File: config.mk
export PLATFORM = ihp-sg13g2
export DESIGN_NAME = seq_divider_8x4
export DESIGN_NICKNAME = d
export VERILOG_FILES = /design/src/rtl/div_pkg.sv /design/src/rtl/div_step.sv /design/src/rtl/seq_divider_8x4.sv
export SDC_FILE = /design/constraint.sdc
export NUM_CORES = 1
export LEC_CHECK = 0
export BUFFER_PORTS_ARGS = -buffer_cell sg13g2_buf_2
export CORE_ASPECT_RATIO = 1.5
export CORE_MARGIN = 18
export CORE_UTILIZATION = 47
export DETAILED_ROUTE_END_ITERATION = 8
export MAX_ROUTING_LAYER = Metal4
export PLACE_DENSITY = 0.78
export REMOVE_ABC_BUFFERS = 1
export SLEW_MARGIN = 5
export SYNTH_ARGS = -nofsm -noshare
export SYNTH_HDL_FRONTEND = slang
export SYNTH_SLANG_ARGS = --single-unit
File: constraint.sdc
create_clock -name clk -period 1.7 [get_ports clk]
set_input_delay 0.085 -clock clk [delete_from_list [all_inputs] [get_ports clk]]
set_output_delay 0.085 -clock clk [all_outputs]
set_load 0.02 [all_outputs]
File: src/rtl/div_pkg.sv
// Shared constants and types for the 8/4 sequential restoring divider.
// The FSM walks IDLE -> CALC (one quotient bit per clock) -> DONE.
package div_pkg;

  localparam int N_W   = 8;
  localparam int D_W   = 4;
  localparam int CNT_W = $clog2(N_W);

  localparam logic [N_W-1:0] DZ_QUOTIENT = 8'hFF;

  typedef enum logic [1:0] {
    IDLE = 2'd0,
    CALC = 2'd1,
    DONE = 2'd2
  } state_t;

endpackage

File: src/rtl/div_step.sv
// One combinational restoring-division step: shift in the next dividend bit,
// trial-subtract the divisor, keep the difference when it does not go negative.
module div_step
  import div_pkg::*;
(
  input  logic [D_W-1:0] rem_i,
  input  logic           dvd_bit_i,
  input  logic [D_W-1:0] divisor_i,
  output logic [D_W-1:0] new_rem_o,
  output logic           q_bit_o
);

  logic [D_W:0]   trial;
  logic [D_W-1:0] diff;

  // rem_i < divisor_i holds on entry, so a successful difference is always
  // below the divisor and the low D_W bits of the subtraction are exact.
  always_comb begin
    trial     = {rem_i, dvd_bit_i};
    diff      = trial[D_W-1:0] - divisor_i;
    q_bit_o   = (trial >= {1'b0, divisor_i});
    new_rem_o = q_bit_o ? diff : trial[D_W-1:0];
  end

endmodule

File: src/rtl/seq_divider_8x4.sv
// Sequential restoring divider, 8-bit dividend / 4-bit divisor, one quotient
// bit per clock behind valid/ready handshakes on both sides.
//
//   state | meaning
//   IDLE  | in_ready high, waiting to accept an operand pair
//   CALC  | one restoring step per clock, quotient bit cnt_q resolved each edge
//   DONE  | out_valid high, result held until out_ready
module seq_divider_8x4 #(
  parameter int N_W = 8,
  parameter int D_W = 4
) (
  input  logic           clk,
  input  logic           rst_n,
  input  logic           in_valid,
  output logic           in_ready,
  input  logic [N_W-1:0] dividend,
  input  logic [D_W-1:0] divisor,
  output logic           out_valid,
  input  logic           out_ready,
  output logic [N_W-1:0] quotient,
  output logic [D_W-1:0] remainder,
  output logic           div_by_zero
);

  import div_pkg::*;

  state_t                 state_q, state_d;
  logic [CNT_W-1:0]       cnt_q,   cnt_d;
  logic [N_W-1:0]         dvd_q,   dvd_d;
  logic [D_W-1:0]         dsr_q,   dsr_d;
  logic [D_W-1:0]         rem_q,   rem_d;
  logic [N_W-1:0]         quo_q,   quo_d;
  logic                   dz_q,    dz_d;

  logic [D_W-1:0]         step_rem;
  logic                   step_q_bit;

  div_step u_step (
    .rem_i     (rem_q),
    .dvd_bit_i (dvd_q[cnt_q]),
    .divisor_i (dsr_q),
    .new_rem_o (step_rem),
    .q_bit_o   (step_q_bit)
  );

  always_ff @(posedge clk or negedge rst_n) begin
    if (!rst_n) begin
      state_q <= IDLE;
      cnt_q   <= '0;
      dvd_q   <= '0;
      dsr_q   <= '0;
      rem_q   <= '0;
      quo_q   <= '0;
      dz_q    <= 1'b0;
    end else begin
      state_q <= state_d;
      cnt_q   <= cnt_d;
      dvd_q   <= dvd_d;
      dsr_q   <= dsr_d;
      rem_q   <= rem_d;
      quo_q   <= quo_d;
      dz_q    <= dz_d;
    end
  end

  always_comb begin
    state_d = state_q;
    cnt_d   = cnt_q;
    dvd_d   = dvd_q;
    dsr_d   = dsr_q;
    rem_d   = rem_q;
    quo_d   = quo_q;
    dz_d    = dz_q;

    case (state_q)
      IDLE: begin
        if (in_valid) begin
          dvd_d = dividend;
          dsr_d = divisor;
          rem_d = '0;
          if (divisor == '0) begin
            quo_d   = DZ_QUOTIENT;
            dz_d    = 1'b1;
            state_d = DONE;
          end else begin
            quo_d   = '0;
            dz_d    = 1'b0;
            cnt_d   = CNT_W'(N_W - 1);
            state_d = CALC;
          end
        end
      end

      CALC: begin
        quo_d[cnt_q] = step_q_bit;
        rem_d        = step_rem;
        if (cnt_q == '0) begin
          state_d = DONE;
        end else begin
          cnt_d = cnt_q - 1'b1;
        end
      end

      DONE: begin
        if (out_ready) begin
          state_d = IDLE;
        end
      end

      default: state_d = IDLE;
    endcase
  end

  always_comb begin
    in_ready  = (state_q == IDLE);
    out_valid = (state_q == DONE);
  end

  assign quotient    = quo_q;
  assign remainder   = rem_q;
  assign div_by_zero = dz_q;

endmodule

File: ihp-sg13g2_excerpts/config.mk
# From ihp-sg13g2/config.mk (excerpt)
# The design's config.mk overrides what is set with ?=.
export DONT_USE_CELLS += \
sg13g2_lgcp_1 \
sg13g2_sighold \
sg13g2_slgcp_1 \
sg13g2_dfrbp_2
export IO_PLACER_V ?= Metal2
export IO_PLACER_H ?= Metal3
export CORE_MARGIN ?= 17.5
export PLACE_DENSITY ?= 0.65
export MIN_ROUTING_LAYER    ?= Metal2
export MAX_ROUTING_LAYER    ?= Metal5
File: ihp-sg13g2_excerpts/tech.lef
# From ihp-sg13g2/lef/sg13g2_tech.lef (excerpt)
LAYER Metal2
  TYPE ROUTING ;
  DIRECTION VERTICAL ;
  PITCH 0.48 ;
  WIDTH 0.20 ;
END Metal2
LAYER Metal3
  TYPE ROUTING ;
  DIRECTION HORIZONTAL ;
  PITCH 0.42 ;
  WIDTH 0.20 ;
END Metal3
LAYER Metal4
  TYPE ROUTING ;
  DIRECTION VERTICAL ;
  PITCH 0.48 ;
  WIDTH 0.20 ;
END Metal4
LAYER Metal5
  TYPE ROUTING ;
  DIRECTION HORIZONTAL ;
  PITCH 0.42 ;
  WIDTH 0.20 ;
END Metal5
# From ihp-sg13g2/lef/sg13g2_stdcell.lef (excerpt)
SITE CoreSite
  CLASS CORE ;
  SIZE 0.48 BY 3.78 ;
END CoreSite
File: ihp-sg13g2_excerpts/setRC.tcl
# From ihp-sg13g2/setRC.tcl (excerpt)
# Resistance in kohm and capacitance in pF, per um of wire. Final timing uses extracted values instead.
set_layer_rc -layer Metal2 -resistance 2.53519E-03 -capacitance 1.69121E-04
set_layer_rc -layer Metal3 -resistance 1.54329E-03 -capacitance 1.82832E-04
set_layer_rc -layer Metal4 -resistance 6.31424E-04 -capacitance 1.66454E-04
set_layer_rc -layer Metal5 -resistance 6.84051E-04 -capacitance 8.57431E-05
set_wire_rc -signal -resistance 2.07259E-03 -capacitance 1.73072E-04
set_wire_rc -clock -resistance 2.48603E-03 -capacitance 1.44812E-04
File: ihp-sg13g2_excerpts/cells.lib
/* Excerpt of the cell library that the flow read, with its values unchanged. It holds, for a
   selection of cell families, the type with the most total area after synthesis (run 1). It also
   covers part of the worst setup path after synthesis (run 1). Delay tables are given for some arcs
   of that path, cut to the rows and columns near its slews and loads. Further tables are examples,
   with their first few index points only. Everything else is left out. */
/* ihp-sg13g2/lib/sg13g2_stdcell_typ_1p20V_25C.lib */
library (sg13g2_stdcell_typ_1p20V_25C) {
  delay_model : table_lookup;
  capacitive_load_unit (1,pf);
  leakage_power_unit : "1pW";
  time_unit : "1ns";
  voltage_unit : "1V";
  input_threshold_pct_fall : 50;
  input_threshold_pct_rise : 50;
  nom_temperature : 25;
  nom_voltage : 1.2;
  output_threshold_pct_fall : 50;
  output_threshold_pct_rise : 50;
  slew_lower_threshold_pct_fall : 20;
  slew_lower_threshold_pct_rise : 20;
  slew_upper_threshold_pct_fall : 80;
  slew_upper_threshold_pct_rise : 80;
  operating_conditions (sg13g2_stdcell_typ_1p20V_25C) {
    process : 1;
    temperature : 25;
    voltage : 1.2;
  }
  lu_table_template (TIMING_DELAY_7x7ds1) {
    variable_1 : input_net_transition;
    variable_2 : total_output_net_capacitance;
  }
  power_lut_template (passive_POWER_7x1ds1) {
    variable_1 : input_transition_time;
  }
  cell (sg13g2_a22oi_1) {
    area : 10.8486;
    cell_leakage_power : 138.865;
    pin (Y) {
      direction : "output";
      function : "!((A1*A2)+(B1*B2))";
      max_capacitance : 0.3;
    }
    pin (A1) {
      direction : "input";
      capacitance : 0.00310361;
    }
    pin (A2) {
      direction : "input";
      capacitance : 0.00309569;
    }
    pin (B1) {
      direction : "input";
      capacitance : 0.00303787;
    }
    pin (B2) {
      direction : "input";
      capacitance : 0.00301539;
    }
  }
  cell (sg13g2_buf_16) {
    area : 45.36;
    pin (X) {
      direction : "output";
      function : "A";
      max_capacitance : 4.8;
      timing () {
        related_pin : "A";
        timing_sense : positive_unate;
        timing_type : combinational;
        cell_rise (TIMING_DELAY_7x7ds1) {
          index_1 ("0.0966, 0.174");
          index_2 ("0.001, 0.3744");
          values ( \
            "0.09361, 0.168776", \
            "0.118026, 0.195208" \
          );
        }
      }
    }
    pin (A) {
      direction : "input";
      capacitance : 0.0170499;
    }
  }
  cell (sg13g2_dfrbpq_1) {
    area : 48.9888;
    cell_leakage_power : 510.516;
    pin (Q) {
      direction : "output";
      function : "IQ";
      max_capacitance : 0.3;
      timing () {
        related_pin : "CLK";
        timing_sense : non_unate;
        timing_type : rising_edge;
        cell_rise (TIMING_DELAY_7x7ds1) {
          index_1 ("0.0186, 0.0966");
          index_2 ("0.001, 0.0234");
          values ( \
            "0.156312, 0.221556", \
            "0.193883, 0.259702" \
          );
        }
      }
    }
    pin (CLK) {
      direction : "input";
      capacitance : 0.00276968;
      internal_power () {
        rise_power (passive_POWER_7x1ds1) {
          index_1 ("0.0186, 0.0966");
          values ( \
            "0.0110468, 0.0106605" \
          );
        }
      }
    }
    pin (D) {
      direction : "input";
      capacitance : 0.00141962;
    }
    pin (RESET_B) {
      direction : "input";
      capacitance : 0.00508666;
    }
    ff (IQ,IQN) {
      clear : "RESET_B'";
      clocked_on : "CLK";
      next_state : "D";
    }
  }
  cell (sg13g2_mux2_1) {
    area : 18.144;
    cell_leakage_power : 246.339;
    pin (X) {
      direction : "output";
      function : "(!S*A0)+(S*A1)";
      max_capacitance : 0.3;
    }
    pin (A0) {
      direction : "input";
      capacitance : 0.00278055;
    }
    pin (A1) {
      direction : "input";
      capacitance : 0.00288461;
    }
    pin (S) {
      direction : "input";
      capacitance : 0.00505031;
    }
  }
  cell (sg13g2_nand2_1) {
    area : 7.2576;
    cell_leakage_power : 81.2456;
    pin (Y) {
      direction : "output";
      function : "!(A*B)";
      max_capacitance : 0.3;
    }
    pin (A) {
      direction : "input";
      capacitance : 0.00288593;
    }
    pin (B) {
      direction : "input";
      capacitance : 0.00297812;
    }
  }
  cell (sg13g2_nand3b_1) {
    area : 12.7008;
    pin (Y) {
      direction : "output";
      function : "!(!A_N*B*C)";
      max_capacitance : 0.3;
      timing () {
        related_pin : "A_N";
        timing_sense : positive_unate;
        timing_type : combinational;
        cell_rise (TIMING_DELAY_7x7ds1) {
          index_1 ("0.0966, 0.174");
          index_2 ("0.001, 0.0234, 0.039");
          values ( \
            "0.088347, 0.153572, 0.19705", \
            "0.109583, 0.17525, 0.218786" \
          );
        }
      }
    }
    pin (A_N) {
      direction : "input";
      capacitance : 0.00222256;
    }
    pin (B) {
      direction : "input";
      capacitance : 0.00297309;
    }
    pin (C) {
      direction : "input";
      capacitance : 0.00298984;
    }
  }
  cell (sg13g2_o21ai_1) {
    area : 9.072;
    cell_leakage_power : 126.64;
    pin (Y) {
      direction : "output";
      function : "!((A1+A2)*B1)";
      max_capacitance : 0.3;
    }
    pin (A1) {
      direction : "input";
      capacitance : 0.00337155;
    }
    pin (A2) {
      direction : "input";
      capacitance : 0.0033406;
    }
    pin (B1) {
      direction : "input";
      capacitance : 0.00320963;
    }
  }
  cell (sg13g2_xnor2_1) {
    area : 14.5152;
    pin (Y) {
      direction : "output";
      function : "!(A^B)";
      max_capacitance : 0.3;
      timing () {
        related_pin : "B";
        timing_sense : non_unate;
        timing_type : combinational;
        cell_fall (TIMING_DELAY_7x7ds1) {
          index_1 ("0.0186, 0.0966, 0.174");
          index_2 ("0.001, 0.0234, 0.039");
          values ( \
            "0.0417193, 0.137047, 0.201079", \
            "0.0675306, 0.173567, 0.238452", \
            "0.0833229, 0.204682, 0.272579" \
          );
        }
      }
    }
    pin (A) {
      direction : "input";
      capacitance : 0.00562179;
    }
    pin (B) {
      direction : "input";
      capacitance : 0.00508831;
    }
  }
}
==> Word-level counts from Yosys, hierarchy flattened <==
Index checks and enable logic that the tools add are counted.
{ "word_totals": {"reg_bits": 30, "elab_cells": 49, "out_inout_bits": 15} }
{ "op_classes": {"addsub": 2, "magnitude_cmp": 3, "n_reduce_logical": 9, "n_eq_ne": 7, "mux": 21} }
{ "op_table": {"columns": ["operator", "count"], "rows": [
  ["$mux W8", 2],
  ["$pmux W8 S2", 1],
  ["$mux W3", 3],
  ["$bwmux W8", 1],
  ["$mux W2", 4],
  ["$mux W4", 2],
  ["$ne A2 B2 Y1 const B", 4],
  ["$pmux W4 S2", 1],
  ["$pmux W2 S3", 1],
  ["$pmux W3 S2", 1],
  ["$ge A5 B4 Y1", 1],
  ["$logic_not A4 Y1", 1],
  ["$lt A3 B4 Y1 const B", 1],
  ["$reduce_and A2 Y1", 2],
  ["$reduce_and A4 Y1", 1],
  ["$sub A4 B4 Y4", 1],
  ["$bmux W1 S3", 1],
  ["$demux W1 S3", 1],
  ["$ge A3 B1 Y1 const B", 1],
  ["$logic_not A3 Y1", 1],
  ["$mux W1", 3],
  ["$reduce_and A3 Y1", 1],
  ["$sub A3 B1 Y3 const B", 1],
  ["$eq A2 B1 Y1 const B", 1],
  ["5 further kinds", 5]
]} }

==> Logic depth before layout (Yosys ltp) <==
Gate-level depths: netlist (run 1).
{ "depth": {"ltp_word": 6, "ltp_mapped": 8} }

==> Modules after synthesis <==
A second synthesis (run 1) with hierarchy kept.
{ "hier_totals": {"cells_unflattened": 164, "hier_area_um2": 2926.4} }
{ "by_module_without_submodules": {"columns": ["module", "cells_each", "n_inst", "area_per_inst_um2"], "rows": [
  ["seq_divider_8x4", 128, 1, 2563.6],
  ["div_step", 36, 1, 362.8]
]} }

==> Least setup slack after synthesis (run 1) <==
OpenSTA, ideal clock, no wires.
{ "synth_timing": {"path_type": "register to register", "from": "register cnt_q[2]", "to": "register rem_q[2] (netlist: remainder[2])", "stages_incl_launch_ff": 9, "slack_ns": 0.409, "required_ns": 1.579, "arrival_time_ns": 1.170, "setup_time_ns": 0.121, "path_cell_list": "dfrbpq_1 > buf_16 > mux2_1 > a22oi_1 > nand4_1 > a21oi_1 > xnor2_1 > nor4_1 > nand3b_1"} }
{ "synth_between": {"elab_chain_len": 5, "elab_cells_between_ends": 6, "classes_between": "add/sub (1); order compare (1); mux (4)"} }
{ "synth_lines": {"columns": ["item", "line", "source"], "rows": [
  ["from (decl)", "seq_divider_8x4.sv:28", "logic [CNT_W-1:0] cnt_q, cnt_d;"],
  ["from (signal assigned)", "seq_divider_8x4.sv:57", "cnt_q <= cnt_d;"],
  ["$bmux W1 S3 *", "seq_divider_8x4.sv:40", ".dvd_bit_i (dvd_q[cnt_q]),"],
  ["$mux W1 (not written as such) *", "seq_divider_8x4.sv:40", null],
  ["$sub A4 B4 Y4 / $ge A5 B4 Y1 (equally long branches)", "div_step.sv:20, div_step.sv:21", null],
  ["$mux W4 *", "div_step.sv:22", "new_rem_o = q_bit_o ? diff : trial[D_W-1:0];"],
  ["$pmux W4 S2 *", "seq_divider_8x4.sv:75", "case (state_q)"],
  ["to (signal assigned)", "seq_divider_8x4.sv:60", "rem_q <= rem_d;"],
  ["to (decl)", "seq_divider_8x4.sv:31", "logic [D_W-1:0] rem_q, rem_d;"]
]} }
Every way passes the cells marked *; elsewhere a longest branch is shown, timed or not. The select of a mux whose other input is x is not followed.
A chain may end at the register's enable or synchronous reset.

==> Worst setup path in the final report (run 1) <==
{ "layout_timing": {"from": "register cnt_q[2]", "to": "register quo_q[2] (netlist: quotient[2])"} }
{ "layout_between": {"elab_chain_len": 6, "elab_cells_between_ends": 10, "classes_between": "order compare (3); mux (6); reduce/logical (1)"} }
{ "layout_lines": {"columns": ["item", "line", "source"], "rows": [
  ["parallel branches: the longest is 4 deep, another holds $ge A5 B4 Y1", null, null],
  ["$bwmux W8 *", "seq_divider_8x4.sv:95", "quo_d[cnt_q] = step_q_bit;"],
  ["$pmux W8 S2 *", "seq_divider_8x4.sv:75", null],
  ["to (signal assigned)", "seq_divider_8x4.sv:61", "quo_q <= quo_d;"],
  ["to (decl)", "seq_divider_8x4.sv:32", "logic [N_W-1:0] quo_q, quo_d;"]
]} }
Mark *: on every way between the ends. The select of a mux whose other input is x is not followed.

==> The excerpt's cells in the synthesized netlist (run 1) <==
{ "synth_cells_by_type": {"columns": ["cell_type", "count", "total_area_um2"], "rows": [
  ["dfrbpq_1", 30, 1469.7],
  ["mux2_1", 15, 272.2],
  ["nand2_1", 16, 116.1],
  ["o21ai_1", 12, 108.9],
  ["a22oi_1", 6, 65.1],
  ["buf_16", 1, 45.4],
  ["xnor2_1", 3, 43.5],
  ["nand3b_1", 2, 25.4],
  ["other types (20)", 74, 705.8],
  ["total", 159, 2852.0]
]} }

==> Cell delays on the worst setup path before layout (run 1) <==
OpenSTA, ideal clock, no wires.
{ "synth_path_start": {"path_type": "register to register", "launch_clk_at_ns": 0.0000} }
{ "synth_arcs": {"columns": ["cell_type", "pins", "edge_in_out", "input_transition_ns", "load_cap_pF", "arc_delay_ns"], "rows": [
  ["dfrbpq_1", "CLK to Q", "rise to rise", 0.0000, 0.0224, 0.2096],
  ["buf_16", "A to X", "rise to rise", 0.0994, 0.0355, 0.1014],
  ["mux2_1", "S to X", "rise to fall", 0.0265, 0.0029, 0.1476],
  ["a22oi_1", "B1 to Y", "fall to rise", 0.0351, 0.0147, 0.1454],
  ["nand4_1", "B to Y", "rise to fall", 0.1621, 0.0081, 0.1740],
  ["a21oi_1", "A2 to Y", "fall to rise", 0.1381, 0.0051, 0.1184],
  ["xnor2_1", "B to Y", "rise to fall", 0.0797, 0.0056, 0.0834],
  ["nor4_1", "D to Y", "fall to rise", 0.0572, 0.0022, 0.0985],
  ["nand3b_1", "A_N to Y", "rise to rise", 0.1048, 0.0014, 0.0918]
]} }
{ "synth_capture": {"arrival_time_ns": 1.1701, "required_ns": 1.5790, "slack_ns": 0.4089} }

==> results of run 1 <==
[registers in the layout, summed over array words and instances, names as in the netlist]
name / count
dvd_q: 8
quotient: 8
dsr_q: 4
remainder: 4
cnt_q: 3
state_q: 2
div_by_zero: 1
[kinds of logic after synthesis]
kind of cell | share of synthesized area, %
AOI/OAI and AO/OA | 9.34
muxes | 10.2
buffers and inverters | 3.37
DFF | 51.5
and+or+nand+nor | 23.0
xor gates and xnor gates | 2.54
[power breakdown]
part	internal, µW	switching [µW]	total (µW)
Combinational	568	618	1190
Clock	196	168	365
Sequential	1400	171	1570
[metrics by stage]
step | setup slack (ns) | area (µm²) | util (%) | hold WS, ns | std cells
after floorplan | 0.242 | 2780 | - | 0.182 | 155
after global placement | 0.380 | 3150 | 52.6 | 0.277 | 198
after detailed placement | 0.326 | 3150 | 52.6 | 0.281 | 198
after CTS | 0.338 | 3290 | 55.0 | 0.0505 | 209
after global routing | 0.198 | 3290 | 55.0 | 0.0284 | 209
final | 0.326 | 3290 | 55.0 | 0.0542 | 209
[critical path, stage by stage, from the launching register on]
cell	delay, ns
dfrbpq_1	0.24
mux2_1	0.19
a221oi_1	0.21
nand4_1	0.19
nand3_1	0.21
and3_1	0.17
o21ai_1	0.06
[cell type report]
class                   count  area, µm²  share of cell area [%]
clock inverters             2       10.9                   0.331
clock buffers               9        131                    3.97
inverters                   5       27.2                   0.827
repair buffers             43        367                    11.1
flip-flops and latches     30       1470                    44.7
multi-input cells         120       1290                    39.1
[worst min path at each step]
stage                          end  cells past startpoint  slack (ns)
after floorplan           cnt_q[0]                      0        0.18
after global placement    dvd_q[0]                      2        0.28
after detailed placement  dvd_q[0]                      2        0.28
after CTS                 dvd_q[6]                      2        0.05
after global routing      dvd_q[6]                      2        0.03
final                     dvd_q[6]                      2        0.05
[cell usage after synthesis (3+ instances only)]
cell type,count,area (µm²)
and2_1,7,63.5
o21ai_1,12,109
nor2b_1,7,63.5
inv_1,5,27.2
or2_1,3,27.2
dfrbpq_1,30,1470
and3_1,5,63.5
nand2b_1,4,36.3
nor2_1,8,58.1
mux2_1,15,272
nor4_1,3,32.7
nand4_1,3,32.7
a22oi_1,6,65.1
xnor2_1,3,43.5
nand3_1,10,90.7
nand2_1,16,116
a21oi_1,7,63.5
[per-layer routing]
| metal | global-route usage, % | wire length, µm | vias to the layer above |
|---|---|---|---|
| Metal5 | - | 0 | - |
| Metal3 | 7.77 | 1860 | 34 |
| Metal2 | 16.1 | 2880 | 556 |
| Metal4 | 0 | 211 | 0 |
| Metal1 | - | - | 687 |
==> results.md, run 1 <==
STA:
- Setup repair after global routing left no endpoint under its margin.
- The max-fanout violation count is 0.
- The clock skew is 0.00624 ns.
- Headroom to the max-slew limit came out at 86.0%.
- The setup total negative slack is 0 ns.
- The hold violation total from the final report is 0.
- The worst path uses 80.8% of the clock period.
- The clock period minus worst slack is 1.37 ns.
- Setup violations remaining at the end of the flow were counted as 0.
- The total count of max-transition violations in the final report is 0.
- The maximum clock rate is 728 MHz.
- The measured slew at the worst slew-check pin is 0.352 ns.

Floorplanning:
- From left edge to right edge, the die measures 99.6 µm.
- The height of the chip is 131 µm.
- The core region is 5990 µm².
- During I/O placement, the number of pins put on the boundary was 31.
- The placement row count is 25.
- The starting density of the core is 47.6%.
- The floorplan step defined a die boundary enclosing 13,100 µm².
- Across the placement rows, the number of tap cells is 0.

Power:
- For this design the static power due to leakage is 0.182 µW.
- IR analysis of the VDD net gives a maximum drop of 0.00908 V.
- For this design the ratio of total power to cell area is 950 nW/µm².
- The total chip power is 3130 µW.

Clock tree:
- The depth of the CTS H-tree is 3.
- In this run, CTS created clock tree buffers numbering 9.
- The master cell of the clock root buffer is buf_4.
- In this run the post-CTS setup repair buffer count came out at 0.
- The post-cts resize count is 0.
- The number of hold-repair buffers added at the cts stage is 0.
- The buffer levels on the longest clock path is 2.
- The clock edge transition at the registers on the reported setup and hold paths is 0.04 ns.
- The count of clock tree sinks is 30.
- At the later pin of the worst-skew pair, clock insertion delay measures 0.23 ns.
- TritonCTS built the clock tree.

Worst setup path:
- The endpoint required time on the critical path is 1.81 ns.
- In this run the critical register-to-register path is captured at quotient[2].
- STA classifies the critical path endpoint as a flip-flop.
- The highest fanout seen on the critical path is 8.
- The arrival time at the worst endpoint is 1.48 ns.
- The number of cells on the worst reg-to-reg path is 6.
- The worst register-to-register path has a setup slack of 0.33 ns.
- The worst setup path is launched from a flip-flop.
- The worst register-to-register path begins at cnt_q[2].
- The kind of critical path is reg2reg.
- The timing endpoint of the critical path is quotient[2].
- The most critical setup path has its startpoint at cnt_q[2].

Routing:
- The total length of routed wires is 4950 µm.
- After detailed routing, the average wire length per cell comes to 23.7 µm.
- For this block, the initial DRC count from the detailed router was 104.
- The pre-antenna-repair detailed-routing pass consisted of 4 iterations.
- The count of nets left with antenna violations once routing finished came out at 0.
- In the routed layout, each cell is associated on average with a via count of 6.11.
- The overall via count from detail_route is 1,277.
- The number of remaining DRC errors is 0.

Yosys:
- The post-synthesis cell type count is 28.
- The total of flip-flops plus latches after synthesis is 30.
- In this run the mean area of a mapped cell was 17.9 µm².
- Synthesis produced a netlist whose cell count is 159.
- For this run, the number of Yosys warnings is 1.
- The main flop type after synthesis is dfrbpq_1.
- The post-synthesis instance area is 2850 µm².
- After synthesis, flip-flops and latches occupy 51.5% of the total area.

Finish:
- The top cell types in the final layout, fill and taps aside, are dfrbpq_1, buf_2, nand2_1, mux2_1, buf_1.
- The repair_antennas step left the layout with diodes totalling 0.
- The post-synthesis to final-layout area growth is 15.4%.
- The final layout net count is 225.
- The number of filler instances in the final layout is 349.
- The fraction of layout instances using a drive strength above 1 is 20.1%.

Placed design:
- The post-detailed-placement half-perimeter wirelength is 3940 µm.
- Input and output buffers added on the ports amount to 30.
- The weighted congestion reported at the end of routability-driven placement is 0.580.

Global route:
- The pin count of the biggest net entering global routing is 9.
- The total global routing track utilization is 7.95%.
- The via count of the first global-routing pass is 1,258.
- The initial antenna violation count is 0.
- The first-pass GRT wire length is 7860 µm.
- After global routing the overflow that remains totals 0.

Hold path:
- The startpoint identified for the worst hold timing path is dividend[6].
- The classification of the worst-slack hold path is in2reg.

Status:
- The run finished with clean final reports.

Job:
- The number of maximum-capacitance violations is 0.
(Power assumes the default switching activity.)
==> run 2, diff against run 1 <==
--- a/config.mk
+++ b/config.mk
@@ -11,7 +11,7 @@
 export CORE_UTILIZATION = 47
 export DETAILED_ROUTE_END_ITERATION = 8
 export MAX_ROUTING_LAYER = Metal4
-export PLACE_DENSITY = 0.78
+export PLACE_DENSITY = 0.81
 export REMOVE_ABC_BUFFERS = 1
 export SLEW_MARGIN = 5
 export SYNTH_ARGS = -nofsm -noshare
==> constraint.sdc (replaced) <==
create_clock -name clk -period 1.2 [get_ports clk]
set_input_delay 0.06 -clock clk [delete_from_list [all_inputs] [get_ports clk]]
set_output_delay 0.06 -clock clk [all_outputs]
set_load 0.02 [all_outputs]
==> run 2 against run 1 <==
  * The flow now finishes with violations (negative setup slack)
  * Global-route usage increased by 0.32 points
  * Largest power group unchanged
  * Worst hold slack lost 0.017 ns
  * Highest routed layer unchanged
  * First-iteration DRC count is 11% higher
  * Sequential cell count is the same
  * Clock power up 40%
  * Register-to-register slack got worse by 0.46 ns
  * Non-clock buffer count rose by 25
  * Utilization increased by 3.9 points
  * Die area did not move
  * Clock-buffer cell count did not move
  * Critical path depth is 3 higher
==> results.md, run 2 (synthesis results as in run 1) <==
Global route:
- The initial antenna violation count is 0 (unchanged).
- The total global routing track utilization is 8.27% (was 7.95%).
- The via count of the first global-routing pass came to 1,380 (was 1,258).
- The first-pass GRT wire length is 8450 µm (was 7860 µm).
- The pin count of the biggest net entering global routing was 9 (unchanged).
- The aggregate global routing overflow is 0 (unchanged).

Finish:
- The post-route standard cell area excluding fillers is 3530 µm² (was 3290 µm²).
- The post-synthesis to final-layout area growth came to 23.6% (was 15.4%).
- Top library cells by usage in the layout, fill and taps aside: buf_2, buf_1, dfrbpq_1, mux2_1, nand2_1 (was dfrbpq_1, buf_2, nand2_1, mux2_1, buf_1).
- The final layout net count is 250 (was 225).
- The fraction of layout instances using a drive strength above 1 is 23.9% (was 20.1%).
- The leading cell type in the layout, fill and taps excluded is buf_2.
- The count of antenna diodes in the layout is 0 (unchanged).

Status:
- The checks that failed: negative setup slack.
- Run status: complete, but fails checks (was finished, final reports clean).

STA:
- The clock skew is 0.00602 ns (was 0.00624 ns).
- Setup repair after global routing missed its margin: true (was false).
- The post-layout worst setup margin is -0.134 ns (was 0.326 ns).
- The max-fanout violation count is 0 (unchanged).
- The final setup violation count is 12 (was 0).
- The measured slew at the worst slew-check pin came to 0.300 ns (was 0.352 ns).
- The relative slew slack was 88.0% (was 86.0%).
- The maximum clock rate is 750 MHz (was 728 MHz).
- The total count of max-transition violations in the final report was 0 (unchanged).
- The clock period minus worst slack was 1.33 ns (was 1.37 ns).
- The share of the clock period used by the worst path after layout is 111% (was 80.8%).
- The hold violation total from the final report is 0 (unchanged).

Worst setup path:
- The number of cells on the critical path was 9 (was 6).
- The launching element type of the critical path is a flip-flop (unchanged).
- The endpoint required time on the critical path is 1.29 ns (was 1.81 ns).
- The internal reg-to-reg setup slack came to -0.13 ns (was 0.33 ns).
- Critical-path cell list: buf_1 -> mux2_1 -> a22oi_1 -> buf_2 -> nand4_1 -> and3_2 -> nand2_2 -> xor2_1 -> o21ai_1 (was mux2_1 -> a221oi_1 -> nand4_1 -> nand3_1 -> and3_1 -> o21ai_1).
- The number of cells on the worst reg-to-reg path is 9 (was 6).
- The arrival time at the worst endpoint came to 1.43 ns (was 1.48 ns).
- The kind of critical path is reg2reg (unchanged).
- The critical path capture point type is a flip-flop (unchanged).
- The worst-path cell with the longest stage delay is dfrbpq_2 (was dfrbpq_1).
- The combined buffer and inverter count along the critical path is 2 (was 0).
- The highest fanout seen on the critical path is 4 (was 8).
- The critical path's top delay family is simple AND/OR/NAND/NOR gates (unchanged).
- The capture instance of the worst register-to-register path is remainder[0] (was quotient[2]).
- The start of the worst register-to-register path is cnt_q[2] (unchanged).
- The critical path's largest stage delay is 0.21 ns (was 0.24 ns).

Routing:
- The detailed-route wire length per cell is 22.7 µm (was 23.7 µm).
- The overall via count from detail_route is 1,412 (was 1,277).
- The number of remaining DRC errors is 0 (unchanged).
- The total length of routed wires was 5320 µm (was 4950 µm).
- The average via count per standard cell came to 6.03 (was 6.11).
- The number of search-and-repair iterations in the first detailed-routing pass came to 4 (unchanged).
- The DRC marker count from the first detailed-route iteration is 115 (was 104).
- The number of routed nets with antenna violations came to 0 (unchanged).

Floorplanning:
- The starting density of the core was 47.6% (unchanged).
- The height of the chip was 131 µm (unchanged).
- The top-level I/O count is 31 (unchanged).
- The die outline width is 99.6 µm (unchanged).
- The area of the core region is 5990 µm² (unchanged).
- The placement row count came to 25 (unchanged).
- The die area was 13,100 µm² (unchanged).
- The number of tap cells added at floorplan came to 0 (unchanged).

Power:
- The net load switching power is 1480 µW (was 958 µW).
- The clock share of power is 10.8% (was 11.7%).
- The total chip power is 4750 µW (was 3130 µW).
- The fraction of power spent switching nets was 31.2% (was 30.6%).
- The static leakage is 0.174 µW (was 0.182 µW).
- The peak supply drop was 0.0107 V (was 0.00908 V).
- The design internal power is 3270 µW (was 2170 µW).
- The share of total power in combinational logic is 42.9% (was 37.9%).
- The register share of total power is 46.3% (was 50.4%).
- The power per standard cell area is 1350 nW/µm² (was 950 nW/µm²).

Placed design:
- The post-detailed-placement half-perimeter wirelength was 4170 µm (was 3940 µm).
- The count of input and output buffers came to 30 (unchanged).
- The weighted congestion reported at the end of routability-driven placement is 0.581 (was 0.580).
- The cell area after placement was 3300 µm² (was 3150 µm²).

Clock tree:
- The number of hold-repair buffers added at the cts stage was 0 (unchanged).
- The number of buffers added by the clock tree synthesis step was 9 (unchanged).
- The clock insertion delay at the later pin of the skew report is 0.22 ns (was 0.23 ns).
- The clock edge transition at the registers on the reported setup and hold paths is 0.04 ns (about the same).
- The buffer levels on the longest clock path is 2 (unchanged).
- The CTS tree was built (unchanged).
- The master cell of the clock root buffer is buf_4 (unchanged).
- The count of clock tree sinks is 30 (unchanged).
- The depth of the CTS H-tree came to 3 (unchanged).

Hold path:
- The classification of the worst-slack hold path is in2reg (unchanged).
- The worst-case hold path end point is dvd_q[1] (was dvd_q[6]).
- The count of cells along the worst hold path was 2 (unchanged).
- The startpoint of the tightest hold check path is dividend[1] (was dividend[6]).

Job:
- The number of maximum-capacitance violations is 0 (unchanged).
[run 2: through the flow]
step           setup slack [ns]  utilization, %  hold slack, ns  std cells  setup TNS, ns
2_1_floorplan            -0.258               -           0.157        155          -2.36
3_3_place_gp             -0.102            55.1           0.252        217         -0.445
3_5_place_dp             -0.122            55.1           0.253        217          -1.15
4_1_cts                 -0.0659            58.0          0.0272        230         -0.385
5_1_grt                  -0.240            58.9          0.0178        234          -2.19
6_report                 -0.134            58.9          0.0370        234          -1.12
[run 2: per-layer routing]
layer / vias to the layer above / routed length, µm / track usage (%)
Metal1: 734 / - / -
Metal3: 66 / 2120 / 8.72
Metal4: 0 / 398 / 0.288
Metal5: - / 0 / -
Metal2: 612 / 2800 / 15.7
[run 2: how the worst max path moves through the flow]
stage / end / slack (ns) / startpoint
CTS: remainder[3] / -0.07 / cnt_q[2]
global route: remainder[0] / -0.24 / cnt_q[2]
finish: remainder[0] / -0.13 / cnt_q[2]
global placement: remainder[3] / -0.10 / cnt_q[2]
detailed placement: quotient[1] / -0.12 / cnt_q[2]
floorplan: cnt_q[1] / -0.26 / state_q[0]
[run 2: cell type report]
class                   instances  area [µm²]
fillers                       327        2460
flip-flops and latches         30        1470
multi-input cells             120        1320
repair buffers                 68         564
clock buffers                   9         131
inverters                       5        27.2
clock inverters                 2        10.9
[run 2: power by group through the flow]
stage                     Clock (µW)  Sequential (µW)  Combinational (µW)
after floorplan                    0             2280                1150
after global placement             0             2210                1850
after detailed placement           0             2220                1870
after CTS                        530             2210                1930
after global routing             570             2250                2240
final                            512             2200                2040
[run 2: repair_timing]
action,in CTS,in global routing
setup buffers,2,4
resized for setup,6,5
pin swaps,21,13
endpoints found under the setup margin,12,12
==> run 3, diff against run 2 <==
--- a/config.mk
+++ b/config.mk
@@ -9,6 +9,7 @@
 export CORE_ASPECT_RATIO = 1.5
 export CORE_MARGIN = 18
 export CORE_UTILIZATION = 47
+export CTS_BUF_LIST = sg13g2_buf_16
 export DETAILED_ROUTE_END_ITERATION = 8
 export MAX_ROUTING_LAYER = Metal4
 export PLACE_DENSITY = 0.81
==> run 3 against run 2 <==
  * The flow still finishes with violations (negative setup slack)
  * Sequential power about the same
  * Register-to-register slack barely moved
  * Clock power rose to 2.8 times the previous value
  * Clock-buffer cell count unchanged
  * Via count barely moved
  * Critical path type unchanged
  * Largest cell class unchanged
==> results.md, run 3 (synthesis results as in run 1) <==
Finish:
- The post-route standard cell area excluding fillers is 3810 µm² (was 3530 µm²).
- The number of filler instances in the final layout is 289 (was 327).
- The count of antenna diodes in the layout was 0 (unchanged).
- The leading cell type in the layout, fill and taps excluded is buf_2 (unchanged).
- The post-synthesis to final-layout area growth is 33.5% (was 23.6%).
- The final layout net count came to 250 (unchanged).
- The fraction of layout instances using a drive strength above 1 is 24.4% (was 23.9%).
- Top library cells by usage in the layout, fill and taps aside: buf_2, buf_1, dfrbpq_1, mux2_1, nand2_1 (unchanged).

STA:
- The measured slew at the worst slew-check pin came to 0.307 ns (was 0.300 ns).
- The setup total negative slack is -1.13 ns (was -1.12 ns).
- The worst hold-check slack came to 0.0963 ns (was 0.0370 ns).
- The hold violation total from the final report is 0 (unchanged).
- Setup repair after global routing missed its margin: true (unchanged).
- The maximum clock rate came to 753 MHz (was 750 MHz).
- The share of the clock period used by the worst path after layout is 111% (about the same).
- The total count of max-transition violations in the final report is 0 (unchanged).
- The clock skew is 0.00348 ns (was 0.00602 ns).
- The clock period minus worst slack is 1.33 ns (about the same).
- The max-fanout violation count came to 0 (unchanged).
- The final setup violation count was 12 (unchanged).
- The post-layout worst setup margin is -0.127 ns (was -0.134 ns).
- The relative slew slack is 87.8% (was 88.0%).

Routing:
- The total length of routed wires is 5440 µm (was 5320 µm).
- The overall via count from detail_route came to 1,413 (was 1,412).
- The number of routed nets with antenna violations came to 0 (unchanged).
- The DRC marker count from the first detailed-route iteration is 95 (was 115).
- The detailed-route wire length per cell is 23.3 µm (was 22.7 µm).
- The average via count per standard cell is 6.04 (was 6.03).
- The number of search-and-repair iterations in the first detailed-routing pass is 4 (unchanged).
- The number of remaining DRC errors is 0 (unchanged).

Power:
- The net load switching power is 1640 µW (was 1480 µW).
- The power per standard cell area came to 1500 nW/µm² (was 1350 nW/µm²).
- The clock share of power is 25.4% (was 10.8%).
- The share of total power in combinational logic was 36.0% (was 42.9%).
- The peak supply drop is 0.0140 V (was 0.0107 V).
- The register share of total power is 38.6% (was 46.3%).
- The fraction of power spent switching nets is 28.6% (was 31.2%).
- The static leakage was 0.169 µW (was 0.174 µW).
- The design internal power is 4090 µW (was 3270 µW).

Worst setup path:
- The highest fanout seen on the critical path is 4 (unchanged).
- The arrival time at the worst endpoint is 1.36 ns (was 1.43 ns).
- The endpoint required time on the critical path is 1.24 ns (was 1.29 ns).
- Critical-path cell list: buf_1 -> mux2_1 -> a22oi_1 -> buf_2 -> nand4_1 -> and3_2 -> nand2_2 -> xor2_1 -> o21ai_1 (unchanged).
- The internal reg-to-reg setup slack came to -0.13 ns (about the same).
- The capture instance of the worst register-to-register path was remainder[0] (unchanged).
- The critical path's largest stage delay was 0.20 ns (was 0.21 ns).
- The launching element type of the critical path is a flip-flop (unchanged).
- The combined buffer and inverter count along the critical path is 2 (unchanged).
- The start of the worst register-to-register path is cnt_q[2] (unchanged).
- The critical path capture point type is a flip-flop (unchanged).
- The number of cells on the worst reg-to-reg path was 9 (unchanged).
- The critical path's top delay family is simple AND/OR/NAND/NOR gates (unchanged).
- The kind of critical path is reg2reg (unchanged).
- The worst-path cell with the longest stage delay is dfrbpq_2 (unchanged).

Clock tree:
- The number of hold-repair buffers added at the cts stage came to 0 (unchanged).
- The buffer levels on the longest clock path came to 2 (unchanged).
- The CTS tree is built (unchanged).
- The depth of the CTS H-tree is 3 (unchanged).
- The master cell of the clock root buffer is buf_16 (was buf_4).
- The clock edge transition at the registers on the reported setup and hold paths is 0.02 ns (was 0.04 ns).
- The count of clock tree sinks is 30 (unchanged).
- The clock insertion delay at the later pin of the skew report was 0.16 ns (was 0.22 ns).
- The number of buffers added by the clock tree synthesis step is 9 (unchanged).

Global route:
- The initial antenna violation count is 0 (unchanged).
- The pin count of the biggest net entering global routing is 9 (unchanged).
- The via count of the first global-routing pass is 1,392 (was 1,380).
- The first-pass GRT wire length was 8620 µm (was 8450 µm).
- The total global routing track utilization is 8.52% (was 8.27%).
- The aggregate global routing overflow is 0 (unchanged).

Floorplanning:
- The placement row count is 25 (unchanged).
- The starting density of the core was 47.6% (unchanged).
- The number of tap cells added at floorplan came to 0 (unchanged).
- The die area came to 13,100 µm² (unchanged).
- The top-level I/O count was 31 (unchanged).
- The die outline width is 99.6 µm (unchanged).
- The area of the core region is 5990 µm² (unchanged).
- The height of the chip is 131 µm (unchanged).

Hold path:
- The startpoint of the tightest hold check path is dividend[3] (was dividend[1]).
- The count of cells along the worst hold path is 2 (unchanged).
- The classification of the worst-slack hold path is in2reg (unchanged).
- The worst-case hold path end point is dvd_q[3] (was dvd_q[1]).

Placed design:
- The count of input and output buffers is 30 (unchanged).
- The cell area after placement is 3300 µm² (unchanged).
- The weighted congestion reported at the end of routability-driven placement came to 0.581 (unchanged).
- The post-detailed-placement half-perimeter wirelength is 4170 µm (unchanged).

Status:
- Violations in the final reports: negative setup slack (unchanged).
- Run status: complete, but fails checks (unchanged).

Job:
- The number of maximum-capacitance violations came to 0 (unchanged).
[run 3: layout make-up]
class	count	area, µm²	area share (%)
flip-flops and latches	30	1470	38.7
clock inverters	2	10.9	0.286
clock buffers	9	408	10.7
inverters	5	27.2	0.715
repair buffers	68	564	14.8
multi-input cells	120	1320	34.8
[run 3: routing by layer]
layer / share of wire [%] / wire length (µm) / global-route usage (%)
Metal2: 54 / 2930 / 16.7
Metal3: 39 / 2110 / 8.46
Metal4: 7.4 / 402 / 0.469
Metal5: 0 / 0 / -
[run 3: power by group through the flow]
stage,logic [µW],clock network (µW),registers [µW]
3_3_place_gp,1850,0,2210
6_report,2060,1450,2210
2_1_floorplan,1150,0,2280
4_1_cts,1950,1470,2220
5_1_grt,2270,1520,2260
3_5_place_dp,1870,0,2220
[run 3: worst max path at each step]
| stage | startpoint | endpoint | slack [ns] | depth (start not counted) |
|---|---|---|---|---|
| floorplan | state_q[0] | cnt_q[1] | -0.26 | 6 |
| global placement | cnt_q[2] | remainder[3] | -0.10 | 7 |
| detailed placement | cnt_q[2] | quotient[1] | -0.12 | 6 |
| CTS | cnt_q[2] | remainder[3] | -0.06 | 8 |
| global route | cnt_q[2] | remainder[1] | -0.21 | 8 |
| finish | cnt_q[2] | remainder[0] | -0.13 | 9 |
[run 3: repair_timing]
action | CTS | global route
setup buffers | 2 | 4
pin swaps | 21 | 12
endpoints found under the setup margin | 12 | 12
gates resized for setup | 7 | 5
cloned | 0 | 0
[run 3: stage by stage]
stage	worst slack (ns)	instances	utilization, %	total power, µW
6_report	-0.127	234	63.6	5730
5_1_grt	-0.213	234	63.6	6040
4_1_cts	-0.0556	230	62.7	5640
3_5_place_dp	-0.122	217	55.1	4090
3_3_place_gp	-0.102	217	55.1	4060
2_1_floorplan	-0.258	155	-	3430
